--- config.mk ---
export PLATFORM = ihp-sg13g2
export DESIGN_NAME = dict_writer
export DESIGN_NICKNAME = d
export VERILOG_FILES = /design/src/rtl/dict_writer.sv
export SDC_FILE = /design/constraint.sdc
export NUM_CORES = 1
export LEC_CHECK = 0
export ABC_AREA = 1
export BUFFER_PORTS_ARGS = -buffer_cell sg13g2_buf_2
export CELL_PAD_IN_SITES_DETAIL_PLACEMENT = 2
export CELL_PAD_IN_SITES_GLOBAL_PLACEMENT = 2
export CORE_ASPECT_RATIO = 1.75
export CORE_UTILIZATION = 32
export DETAILED_ROUTE_END_ITERATION = 8
export PLACE_DENSITY_LB_ADDON = 0.1
export SYNTH_ARGS = -nofsm -noshare
export SYNTH_HDL_FRONTEND = slang
export SYNTH_SLANG_ARGS = --single-unit
--- constraint.sdc ---
create_clock -name i_clk -period 0.8 [get_ports i_clk]
set_clock_uncertainty 0.05 [all_clocks]
set_input_delay 0.04 -clock i_clk [delete_from_list [all_inputs] [get_ports i_clk]]
set_output_delay 0.04 -clock i_clk [all_outputs]
set_load 0.05 [all_outputs]
--- src/rtl/dict_writer.sv ---
// dict_writer: builds the Forth dictionary key table one character at a time.
// Ports: i_clk/i_rst_n/i_clear, char valid/ready input, o_keys table, count/full,
// commit/drop pulses. Optional FORGET via macro DICT_WRITER_FORGET_EN (adds i_forget).
module dict_writer #(
  parameter int ENTRIES    = 2,
  parameter int KEY_WIDTH  = 8,
  parameter int KEY_LENGTH = 1,
  localparam int CW = $clog2(ENTRIES + 1),
  localparam int IW = (ENTRIES > 1) ? $clog2(ENTRIES) : 1,
  localparam int EW = KEY_LENGTH * KEY_WIDTH,
  localparam int TW = ENTRIES * EW
) (
  input  logic                 i_clk,
  input  logic                 i_rst_n,
  input  logic                 i_clear,
`ifdef DICT_WRITER_FORGET_EN
  input  logic                 i_forget,
`endif
  input  logic                 i_char_valid,
  input  logic [KEY_WIDTH-1:0] i_char,
  input  logic                 i_char_last,
  output logic                 o_char_ready,
  output logic [TW-1:0]        o_keys,
  output logic [CW-1:0]        o_count,
  output logic                 o_full,
  output logic                 o_wr_done,
  output logic [IW-1:0]        o_wr_index,
  output logic                 o_err
);

  localparam int PW = $clog2(KEY_LENGTH + 1);

  localparam logic [1:0] COLLECT = 2'd0;
  localparam logic [1:0] DROP    = 2'd1;
  localparam logic [1:0] COMMIT  = 2'd2;

  logic [1:0]    state;
  logic [PW-1:0] ptr;
  logic [EW-1:0] staging;
  logic          xfer;

  assign o_char_ready = (state != COMMIT);
  assign xfer         = i_char_valid && o_char_ready;
  assign o_full       = (o_count == CW'(ENTRIES));

  always_ff @(posedge i_clk or negedge i_rst_n) begin
    if (!i_rst_n) begin
      o_keys     <= '0;
      o_count    <= '0;
      o_wr_index <= '0;
      o_wr_done  <= 1'b0;
      o_err      <= 1'b0;
      state      <= COLLECT;
      ptr        <= '0;
      staging    <= '0;
    end else begin
      o_wr_done <= 1'b0;
      o_err     <= 1'b0;
      if (i_clear) begin
        o_keys     <= '0;
        o_count    <= '0;
        o_wr_index <= '0;
        state      <= COLLECT;
        ptr        <= '0;
        staging    <= '0;
      end else begin
        unique case (state)
          COLLECT: begin
            if (xfer) begin
              for (int j = 0; j < KEY_LENGTH; j++)
                if (ptr == PW'(j))
                  staging[j*KEY_WIDTH +: KEY_WIDTH] <= i_char;
              ptr <= ptr + PW'(1);
              if (i_char_last) begin
                if (o_full) begin
                  o_err   <= 1'b1;
                  staging <= '0;
                  ptr     <= '0;
                end else begin
                  state <= COMMIT;
                end
              end else if (ptr == PW'(KEY_LENGTH - 1)) begin
                state <= DROP;
              end
            end
          end
          DROP: begin
            if (xfer && i_char_last) begin
              o_err   <= 1'b1;
              staging <= '0;
              ptr     <= '0;
              state   <= COLLECT;
            end
          end
          COMMIT: begin
            for (int e = 0; e < ENTRIES; e++)
              if (o_count == CW'(e))
                o_keys[e*EW +: EW] <= staging;
            o_wr_index <= IW'(o_count);
            o_count    <= o_count + CW'(1);
            o_wr_done  <= 1'b1;
            staging    <= '0;
            ptr        <= '0;
            state      <= COLLECT;
          end
          default: state <= COLLECT;
        endcase
`ifdef DICT_WRITER_FORGET_EN
        // Later NBAs override the COLLECT branch's count/key updates;
        // the character itself is still latched into staging.
        if (i_forget && state == COLLECT && ptr == '0 && o_count != '0) begin
          for (int e = 0; e < ENTRIES; e++)
            if (o_count - CW'(1) == CW'(e))
              o_keys[e*EW +: EW] <= '0;
          o_count <= o_count - CW'(1);
        end
`endif
      end
    end
  end

endmodule

# Word-level counts from Yosys, hierarchy flattened

Cells that the tools add are included.

Register bits: 32
Bits of input ports: 13
Output and inout bits: 23
Word-level logic and storage cells: 68

$add $sub $neg: 2
Equality and inequality tests: 9
Mux-type cells: 36
Reduce and logical (&&, ||, !) cells: 12

Operator list:

| cell                                                             | number |
|---|---|
| 8-bit 2-to-1 mux                                                 | 8 |
| 16-bit 2-to-1 mux                                                | 2 |
| 8-bit one-hot mux with 3 select lines                            | 1 |
| 2-bit 2-to-1 mux                                                 | 8 |
| 1-bit 2-to-1 mux                                                 | 14 |
| 4-bit != test (second input constant)                            | 2 |
| 3-bit != test (second input constant)                            | 2 |
| 2-bit nonzero test                                               | 3 |
| 2-bit by 1-bit == test with 1-bit output (second input constant) | 2 |
| 2-bit == test (second input constant)                            | 2 |
| 2-bit logical NOT                                                | 2 |
| 2-bit one-hot mux with 2 select lines                            | 1 |
| 2-bit AND reduction                                              | 2 |
| 4-bit AND reduction                                              | 1 |
| 4-bit nonzero test                                               | 1 |
| 1-bit one-hot mux with 3 select lines                            | 1 |
| 3-bit AND reduction                                              | 1 |
| 2-bit by 1-bit adder with 2-bit output (second input constant)   | 1 |
| 1-bit logical AND                                                | 2 |
| 2-bit != test (second input constant)                            | 1 |
| 1-bit one-hot mux with 2 select lines                            | 1 |
| 1-bit adder (second input constant)                              | 1 |

# Depth between registers and ports, before layout

Gate-level depths: netlist of run 1.

Depth in word-level cells: 6
Depth in mapped cells: 7
Mapped depth without buffers: 7

# Worst setup path after synthesis of run 1

No wires, ideal clock.

Kind: register -> register
From: register o_count[1]
To: register o_count[1]
Library setup time: 127 ps
Arrival: 1,019 ps
Required time: 623 ps
Slack: -396 ps
Stages on the path, launching flop included: 7
Buffers on the path: 0
Clock period less this slack: 1,196 ps
Cells stage by stage: dfrbpq_1 inv_1 nor2_1 inv_1 nand2_1 nand2_1 o21ai_1

Word-level cells in the longest chain between the ends: 3

Ends and longest elaborated chain:

| item                                   | RTL line | RTL |
|---|---|---|
| start: declaration                     | 24       | `output logic [CW-1:0] o_count,` |
| start signal: assignment               | 100      | `o_count <= o_count + CW'(1);` |
| 2-bit by 1-bit adder with 2-bit output | 100      |  |
| 2-bit 2-to-1 mux                       | 67       | `unique case (state)` |
| 2-bit 2-to-1 mux                       | 59       | `if (i_clear) begin` |

Every way passes these cells. The select of a mux whose other input is x is not followed.
A chain may end at the register's enable or synchronous reset.

# Final worst setup path of run 1

From: register state[0]
To: register o_keys[7]

Word-level cells in the longest chain between the ends: 3

Ends and longest elaborated chain:

| item                           | RTL line | RTL |
|---|---|---|
| start: declaration             | 37       | `logic [1:0] state;` |
| start signal: assignment       | 53       | `state <= COLLECT;` |
| start signal: assignment       | 63       | `state <= COLLECT;` |
| start signal: assignment       | 80       | `state <= COMMIT;` |
| 2-bit == test                  | 67       |  |
| 2-bit nonzero test (no line)   | --       |  |
| 2-bit AND reduction (no line)  | --       |  |
| end signal: indexed assignment | 98       | `o_keys[e*EW +: EW] <= staging;` |
| end: declaration               | 23       | `output logic [TW-1:0] o_keys,` |

Every way passes these cells.

==> flow_summary_export.csv, run 1 <==
group,metric,value,unit
drt,route.detailed.drc,0,
pwr,p_leak,286.2,nW
finish,fin_util,47.13,%
drt,drtIter0Drc,56,
clock_network,cts.sinks,32,
placement,io_buffer_count,35,
global_routing,grt_pass1_wl,9.914,mm
critical_path,required,0.83,ns
clock_network,cts_buffer_depth,2,
flow_run,drv_cap,0,
yosys,synth_xor_area_share,0,%
finish,num_antenna_cells,0,
critical_path,crit_fanout,8,
yosys,ys_ff_latch,32,
yosys,synth_comb_area_leader,"simple AND/OR/NAND/NOR gates",
floorplanning,pin_count,36,
sta,post-route-period-util,113.5,%
pwr,powerDensity,1150,nW/um^2
drt,routed_wirelength,6.379,mm
finish,layout-drive-gt1-share,44.13,%
global_routing,track_usage,5.837,%
yosys,synthMuxAreaShare,5.330,%
sta,setup_viol,33,
clock_network,cts_buffers,9,
critical_path,worst_ep_arrival_time,0.94,ns
yosys,syn_inst,158,
finish,stdcell_count,247,
floorplanning,start_util,33.62,%
yosys,ys_seq_area_share,57.56,%
outcome,outcome,"complete, but fails checks",
global_routing,grt_pass1_vias,1461,
sta,hold_viol_final,0,
clock_network,clk_latency,0.22,ns
floorplanning,die_h,157.0,um
drt,drt-wirelength-per-cell,25.83,um
floorplanning,die_w,104.7,um
yosys,yosys.area_share.simple,24.45,%
clock_network,clk_pin_slew_worst_paths,0.04,ns
sta,max_freq,1101,MHz
drt,drtAntennaViolNets,0,
global_routing,grt.overflow.total,0,
finish,layout_commonest_cell,"buf_2",
drt,dr.pass1.iters,4,
hold_path,hp-class,"in -> reg",
finish,nNetsFinal,256,
yosys,syn-num-nets,171,
clock_network,clockRootBuffer,"buf_4",
floorplanning,fp.dieArea,16450,sq um
finish,fillers,536,
pwr,ir_drop,0.01058,V
sta,slew_violations,0,
clock_network,htreeDepth,3,
placement,dp.cells,224,
sta,relSlewSlack,90.47,%
yosys,synth.distinct_cells,19,
finish,layout_common_cells,"buf_2 (40), nand2_1 (32), dfrbpq_1 (28), buf_1 (26), nand2_2 (23)",
placement,place_congestion,0.4912,
outcome,violations,"setup timing",
critical_path,crit_path_start_kind,"register",
yosys,syn_area,2723,sq um
critical_path,worstSetupEndpointType,"register",
drt,vias,1328,
sta,drv_fanout,0,
critical_path,path_class,"reg -> reg",
yosys,syn_area_per_cell,17.24,sq um
placement,dp_hpwl,5.011,mm
sta,rsz0062_at_grt,"yes",
sta,setup_slack,-0.1080,ns
floorplanning,coreArea,8099,sq um
floorplanning,rows,31,
sta,worstMarginPinSlew,0.2390,ns
yosys,synth_warnings,1,
global_routing,antenna_found_initial,0,
drt,viasPerCell,5.377,
clock_network,tritoncts,"built",
global_routing,grt_start_max_net_pins,9,
yosys,synth_compound_area_share,7.728,%
sta,period_minus_slack,0.9080,ns
floorplanning,n_tap_cell,0,
finish,syn_to_final_growth,40.17,%
==> worst paths after layout <==
kind | from | to | slack (ns) | cells past startpoint
max | state[0] | o_keys[7] | -0.11 | 6
min | i_clear | o_wr_done | 0.05 | 3
max reg2reg | state[0] | o_keys[7] | -0.11 | 6
min reg2reg | o_keys[12] | o_keys[12] | 0.24 | 2
max in group asynchronous | i_rst_n | o_keys[5] | 0.43 | 2
min in group asynchronous | i_rst_n | o_count[1] | 0.13 | 2
==> cell usage after synthesis (all sizes together) <==
library cell	number	area share, %
buf	3	2.1
nor2b	1	0.33
dfrbpq	32	58
nand3b	1	0.47
nor3	2	0.93
nand3	11	3.7
inv	11	2.9
nand2	55	15
a21oi	4	1.7
nor2	12	3.9
o21ai	18	6.0
mux2	8	5.3
==> flip-flops by register name (all words and copies together) (netlist names) <==
signal	cells
ptr	1
o_wr_index	1
staging	8
o_wr_done	1
o_count	2
o_keys	16
state	2
o_err	1
==> what timing repair did <==
| item | CTS | global route |
|---|---|---|
| pin swaps | 9 | 2 |
| setup endpoints to repair | 34 | 36 |
| hold buffers | 3 | 0 |
| resized for setup | 26 | 16 |
| setup buffers | 4 | 1 |
| hold endpoints to repair | 2 | 0 |
==> area by class of cell <==
class | count | area (sq um) | area share, %
multi-input cells | 112 | 1110 | 29.09
clock buffers | 15 | 174.2 | 4.563
flip-flops and latches | 32 | 1575 | 41.25
repair buffers | 77 | 869.1 | 22.77
inverters | 11 | 88.91 | 2.329
==> cell families (layout without fill, tap and decap cells) <==
family,after synthesis,after routing
buffers and inverters,14,103
multiplexers,8,8
AND/OR/NAND/NOR,82,82
AO/OA/AOI/OAI,22,22
flip-flops,32,32
==> power by group <==
| group | internal [mW] | switching (mW) |
|---|---|---|
| registers | 2.42 | 0.103 |
| clock network | 0.495 | 0.395 |
| logic | 0.433 | 0.542 |
==> metal layers <==
layer	GRT usage (%)	wire, um
Metal3	7.517	2307
Metal2	17.09	4067
Metal5	0	0
Metal4	0	4
==> critical path, cell delays in order (launching register included) <==
cell and delay (ns):
dfrbpq_2 0.22, inv_8 0.03, nand2_2 0.07, nor3_2 0.09
nor2_2 0.09, buf_8 0.10, o21ai_1 0.11
==> metrics by stage <==
step                cell area [sq um]  hold WS (ns)  worst slack (ns)  power (mW)  setup TNS, ns
floorplan                        2751       0.07166           -0.1687       3.044         -3.044
global placement                 3344        0.1608          -0.07123       3.354         -1.355
detailed placement               3344        0.1598           -0.1274       3.386         -2.603
CTS                              3739       0.03683           -0.1063       4.373         -2.307
global route                     3818       0.03271           -0.1674       4.599         -4.116
finish                           3818       0.04695           -0.1080       4.391         -2.382
No activity file was read; power rests on OpenSTA's default activity.
==> inputs of run 2 (changes only) <==
- ABC_AREA: 1 -> default
- CTS_CLUSTER_SIZE: default -> 6
==> flow_summary_export.csv, run 2 <==
group,metric,value,unit
outcome,outcome,"complete, but fails checks",
outcome,violations,"setup timing",
pwr,clkPwrFrac,25.3,%
floorplanning,die_w,103.2,um
yosys,syn_inst,133,
critical_path,worstSetupEndpointType,"register",
pwr,powerDensity,950.1,nW/um^2
finish,reg.largest.list,"o_keys (16), staging (8)",
clock_network,clockRootBuffer,"buf_4",
drt,dr_wl_metal3,2.280,mm
sta,setup_viol,30,
yosys,ys_ff_latch,32,
finish,multiInputGateArea,1071,sq um
sta,slew_violations,0,
placement,dp_hpwl,4.580,mm
placement,pre_cts_ws,-0.3062,ns
sta,post-route-period-util,126.4,%
global_routing,grt.overflow.total,0,
critical_path,required,0.86,ns
pwr,ir_drop,0.008096,V
global_routing,grt_pass1_wl,10.21,mm
yosys,synth.most_common_cell,"dfrbpq_1",
drt,dr_wl_metal4,24,um
yosys,netlist_top_cells_area,"dfrbpq_1 (60%), mux2_1 (6.3%), nand2_1 (4.7%), nor2b_1 (4.2%), a21o_1 (3.9%)",
floorplanning,n_tap_cell,0,
sta,drv_fanout,0,
pwr,switchingPower,0.6536,mW
critical_path,crit_path_start_kind,"register",
drt,drtAntennaViolNets,0,
drt,drt-wirelength-per-cell,28.70,um
drt,vias,1207,
floorplanning,pin_count,36,
finish,layout_commonest_cell,"buf_2",
critical_path,path_delay_family,"flip-flops",
finish,fillers,509,
placement,placed_area,3077,sq um
clock_network,cts_buffers,9,
sta,worstMarginPinSlew,0.1836,ns
pwr,swShare,18.05,%
clock_network,cts.sinks,32,
drt,viasPerCell,5.462,
placement,place_congestion,0.4980,
critical_path,critPathBufInv,1,
critical_path,worst_ep_arrival_time,1.07,ns
clock_network,clk_latency,0.23,ns
flow_run,drv_cap,0,
pwr,internal_power,2.968,mW
sta,setup_tns,-4.022,ns
hold_path,hp-class,"in -> reg",
pwr,combPwrFrac,11.2,%
floorplanning,coreArea,7931,sq um
drt,route.detailed.drc,0,
placement,io_buffer_count,35,
pwr,pwr-share-seq,63.5,%
global_routing,track_usage,6.142,%
drt,routed_wirelength,6.343,mm
drt,drtIter0Drc,20,
finish,regMostFlops,"o_keys",
sta,relSlewSlack,92.68,%
floorplanning,rows,31,
finish,layout-drive-gt1-share,46.15,%
finish,syn_to_final_growth,46.31,%
floorplanning,fp.dieArea,15930,sq um
finish,largest_register_ffs,16,
finish,nNetsFinal,229,
critical_path,cp_cell_sequence,"nand3b_1 -> o21ai_1 -> buf_8 -> mux2_1",
yosys,synth_commonest_cells,"dfrbpq_1 (32), nand2_1 (17), nor2b_1 (12)",
finish,seqCellArea,1575,sq um
yosys,syn_area,2605,sq um
yosys,synth_top_area_share,60.17,%
sta,setup_slack,-0.2109,ns
yosys,syn-num-nets,146,
finish,num_antenna_cells,0,
yosys,synth_warnings,1,
floorplanning,start_util,32.85,%
sta,period_minus_slack,1.011,ns
drt,wl_metal2,4.039,mm
clock_network,tritoncts,"built",
critical_path,slowest_delay,0.21,ns
yosys,synth.distinct_cells,25,
pwr,p_total,3.622,mW
finish,fin_area,3812,sq um
sta,hold_viol_final,0,
global_routing,grt_start_max_net_pins,9,
critical_path,path_class,"reg -> reg",
yosys,ys.flop_type,"dfrbpq_1",
yosys,syn_area_per_cell,19.59,sq um
global_routing,grt_pass1_vias,1430,
clock_network,htreeDepth,3,
yosys,ys_seq_area_share,60.17,%
critical_path,slowest_stage,"dfrbpq_2",
sta,max_freq,989.2,MHz
clock_network,cts_buffer_depth,2,
floorplanning,die_h,154.4,um
finish,layout_common_cells,"buf_2 (43), dfrbpq_1 (28), buf_1 (22), nand2_2 (16), nor2b_1 (11)",
drt,dr.pass1.iters,4,
pwr,p_leak,278.4,nW
critical_path,crit_fanout,8,
global_routing,antenna_found_initial,0,
sta,rsz0062_at_grt,"yes",
yosys,synth_area_leader_cell,"dfrbpq_1",
clock_network,clk_pin_slew_worst_paths,0.04,ns
run 2: cell count changes after synthesis, sizes merged, moves of 8 or more:
cell	previous run	this run
nand2	55	17
o21ai	18	2
nor2b	1	12
and2	0	9
nand3	11	2
a21o	0	8
run 2: worst min-delay path: stages:
cell and delay (ns):
buf_2 0.07, nor2b_1 0.08, buf_1 0.07, nor2_1 0.06, nor4_1 0.04
run 2: cell families after synthesis:
logic type,Yosys count,synth area share (%)
flops,32,60.17
compound gates,22,8.979
xor+xnor,2,1.114
buf+inv,10,3.830
mux,9,6.268
simple gates,58,19.64
run 2: layer usage:
layer | GRT usage, % | up-vias | share of wire [%]
Metal1 | - | 643 | -
Metal2 | 18.13 | 554 | 64
Metal3 | 7.855 | 10 | 36
Metal4 | 0 | 0 | 0.38
Metal5 | 0 | - | 0
run 2: repair_timing:
action	CTS	global route
endpoints found under the setup margin	34	35
hold buffers	9	0
pin swaps	22	6
gates resized for setup	48	15
setup buffers	9	3
endpoints found under the hold margin	11	0
run 2: final cells by class:
class                      count  share of cell area (%)
timing repair buffer          78                   25.23
inverter                       4                  0.6188
multi-input combinational     91                   28.08
sequential                    32                   41.31
clock buffer                  16                   4.760
run 2: worst paths after layout:
check | cells after the start | to | from | slack (ns)
max | 4 | o_keys[8] | state[0] | -0.21
min | 5 | state[0] | i_char_valid | 0.11
max reg2reg | 4 | o_keys[8] | state[0] | -0.21
min reg2reg | 2 | o_keys[4] | o_keys[4] | 0.25
max in group asynchronous | 3 | o_count[1] | i_rst_n | 0.11
min in group asynchronous | 2 | ptr | i_rst_n | 0.36
run 2: stage by stage:
step                      util [%]  instances  hold WS (ns)
final                        48.07        221        0.1118
after global routing         48.07        221        0.1115
after CTS                    47.13        221       0.09981
after detailed placement     38.80        187        0.2164
after global placement       38.80        187        0.2205
after floorplan                  -        133       0.08701
run 2: power groups by stage:
stage / Combinational (mW) / Clock (mW) / Sequential [mW]
after CTS: 0.400 / 0.944 / 2.30
after global routing: 0.443 / 1.01 / 2.30
after global placement: 0.311 / 0 / 2.32
final: 0.406 / 0.917 / 2.30
after floorplan: 0.145 / 0 / 2.36
after detailed placement: 0.320 / 0 / 2.32
==> inputs of run 3 (changes only) <==
- CORE_ASPECT_RATIO: 1.75 -> 0.8
==> flow_summary_export.csv, run 3 (same netlist as run 2, synthesis figures left out) <==
group,metric,value,unit
pwr,ir_drop,0.007209,V
placement,pre_cts_ws,-0.2119,ns
floorplanning,fp.dieArea,15720,sq um
finish,fillers,474,
clock_network,tritoncts,"built",
clock_network,clk_latency,0.23,ns
sta,setup_slack,-0.1991,ns
critical_path,slowest_delay,0.20,ns
drt,dr_wl_metal4,16,um
critical_path,worstSetupEndpointType,"register",
finish,fin_util,50.72,%
drt,wl_metal2,3.788,mm
floorplanning,die_h,115.7,um
placement,io_buffer_count,35,
critical_path,critPathBufInv,1,
sta,rsz0062_at_grt,"yes",
drt,vias,1267,
drt,drt-wirelength-per-cell,28.42,um
global_routing,grt.overflow.total,0,
drt,dr_wl_metal3,2.759,mm
critical_path,slowest_stage,"dfrbpq_2",
finish,largest_register_ffs,16,
pwr,p_total,3.642,mW
hold_path,hp-class,"in -> reg",
global_routing,grt_start_max_net_pins,9,
finish,layout_commonest_cell,"buf_2",
drt,routed_wirelength,6.565,mm
placement,placed_area,3172,sq um
sta,max_freq,1001,MHz
sta,post-route-period-util,124.9,%
clock_network,cts_buffers,9,
sta,whs,0.03222,ns
global_routing,grt_pass1_vias,1465,
floorplanning,rows,20,
clock_network,htreeDepth,3,
global_routing,track_usage,6.130,%
clock_network,clockRootBuffer,"buf_4",
finish,fin_area,3847,sq um
outcome,outcome,"complete, but fails checks",
sta,setup_viol,34,
clock_network,cts.sinks,32,
finish,nNetsFinal,240,
sta,worstMarginPinSlew,0.2104,ns
finish,layout-drive-gt1-share,41.56,%
floorplanning,start_util,34.35,%
finish,regMostFlops,"o_keys",
outcome,violations,"setup timing",
finish,reg.largest.list,"o_keys (16), staging (8)",
drt,dr.pass1.iters,4,
drt,viasPerCell,5.485,
finish,layout_common_cells,"buf_2 (45), buf_1 (28), dfrbpq_1 (28), nor2b_1 (11), buf_8 (11)",
floorplanning,n_tap_cell,0,
drt,drtAntennaViolNets,0,
critical_path,crit_path_start_kind,"register",
critical_path,cp_cell_sequence,"nand3b_1 -> o21ai_1 -> buf_4 -> mux2_1",
placement,place_congestion,0.4730,
clock_network,clk_pin_slew_worst_paths,0.04,ns
critical_path,crit_fanout,5,
sta,slew_violations,0,
pwr,p_leak,257.3,nW
finish,num_antenna_cells,0,
critical_path,path_delay_family,"flip-flops",
critical_path,path_class,"reg -> reg",
critical_path,required,0.86,ns
sta,relSlewSlack,91.61,%
flow_run,drv_cap,0,
critical_path,worst_ep_arrival_time,1.06,ns
pwr,powerDensity,946.8,nW/um^2
finish,syn_to_final_growth,47.63,%
sta,period_minus_slack,0.9991,ns
clock_network,cts_buffer_depth,2,
floorplanning,pin_count,36,
floorplanning,die_w,135.9,um
drt,drtIter0Drc,44,
floorplanning,coreArea,7584,sq um
sta,hold_viol_final,0,
placement,dp_hpwl,4.691,mm
global_routing,antenna_found_initial,0,
global_routing,grt_pass1_wl,10.24,mm
sta,drv_fanout,0,
drt,route.detailed.drc,0,
-- run 3: cell count changes in the layout (fill, tap and decap cells not counted), sizes merged --
| cell | change |
|---|---|
| buf | +10 |
-- run 3: worst min-delay path, cell delays in order --
cell    delay [ns]
buf_2         0.06
buf_2         0.12
nor2_2        0.05
-- run 3: stage by stage --
stage,setup TNS [ns],std cells
after floorplan,-4.975,133
after global placement,-3.154,196
after CTS,-4.139,229
after detailed placement,-4.347,197
after global routing,-7.115,231
final,-4.971,231
-- run 3: power by group --
part | switching [mW] | internal (mW) | total [mW]
Combinational | 0.221 | 0.224 | 0.445
Sequential | 0.0311 | 2.26 | 2.29
Clock | 0.413 | 0.495 | 0.908
Total | 0.665 | 2.98 | 3.64
-- run 3: timing repair --
action,CTS,global route
endpoints found under the hold margin,9,0
pin swaps,21,7
endpoints found under the setup margin,33,35
setup buffers,10,6
hold buffers,9,0
resized for setup,33,21
cloned,0,0
-- run 3: area by class of cell --
type / count / area [sq um] / area share, %
clock buffer: 15 / 174.2 / 4.528
inverter: 4 / 21.77 / 0.5660
multi-input combinational: 91 / 1041 / 27.08
sequential: 32 / 1575 / 40.94
timing repair buffer: 89 / 1034 / 26.89
-- run 3: routing by layer --
| layer | part of all wire, % | global-route usage (%) | vias up |
|---|---|---|---|
| Metal2 | 58 | 15.82 | 595 |
| Metal3 | 42 | 9.310 | 6 |
| Metal1 | - | - | 666 |
| Metal4 | 0.24 | 0 | 0 |
| Metal5 | 0 | 0 | - |
-- run 3: final timing paths --
check	from	to	slack, ns	cells after the start
min	i_clear	o_wr_done	0.03	3
min in group asynchronous	i_rst_n	o_keys[2]	0.34	2
max reg2reg	state[0]	o_keys[14]	-0.20	4
max	state[0]	o_keys[14]	-0.20	4
min reg2reg	o_keys[4]	o_keys[4]	0.24	2
max in group asynchronous	i_rst_n	staging[1]	0.08	3
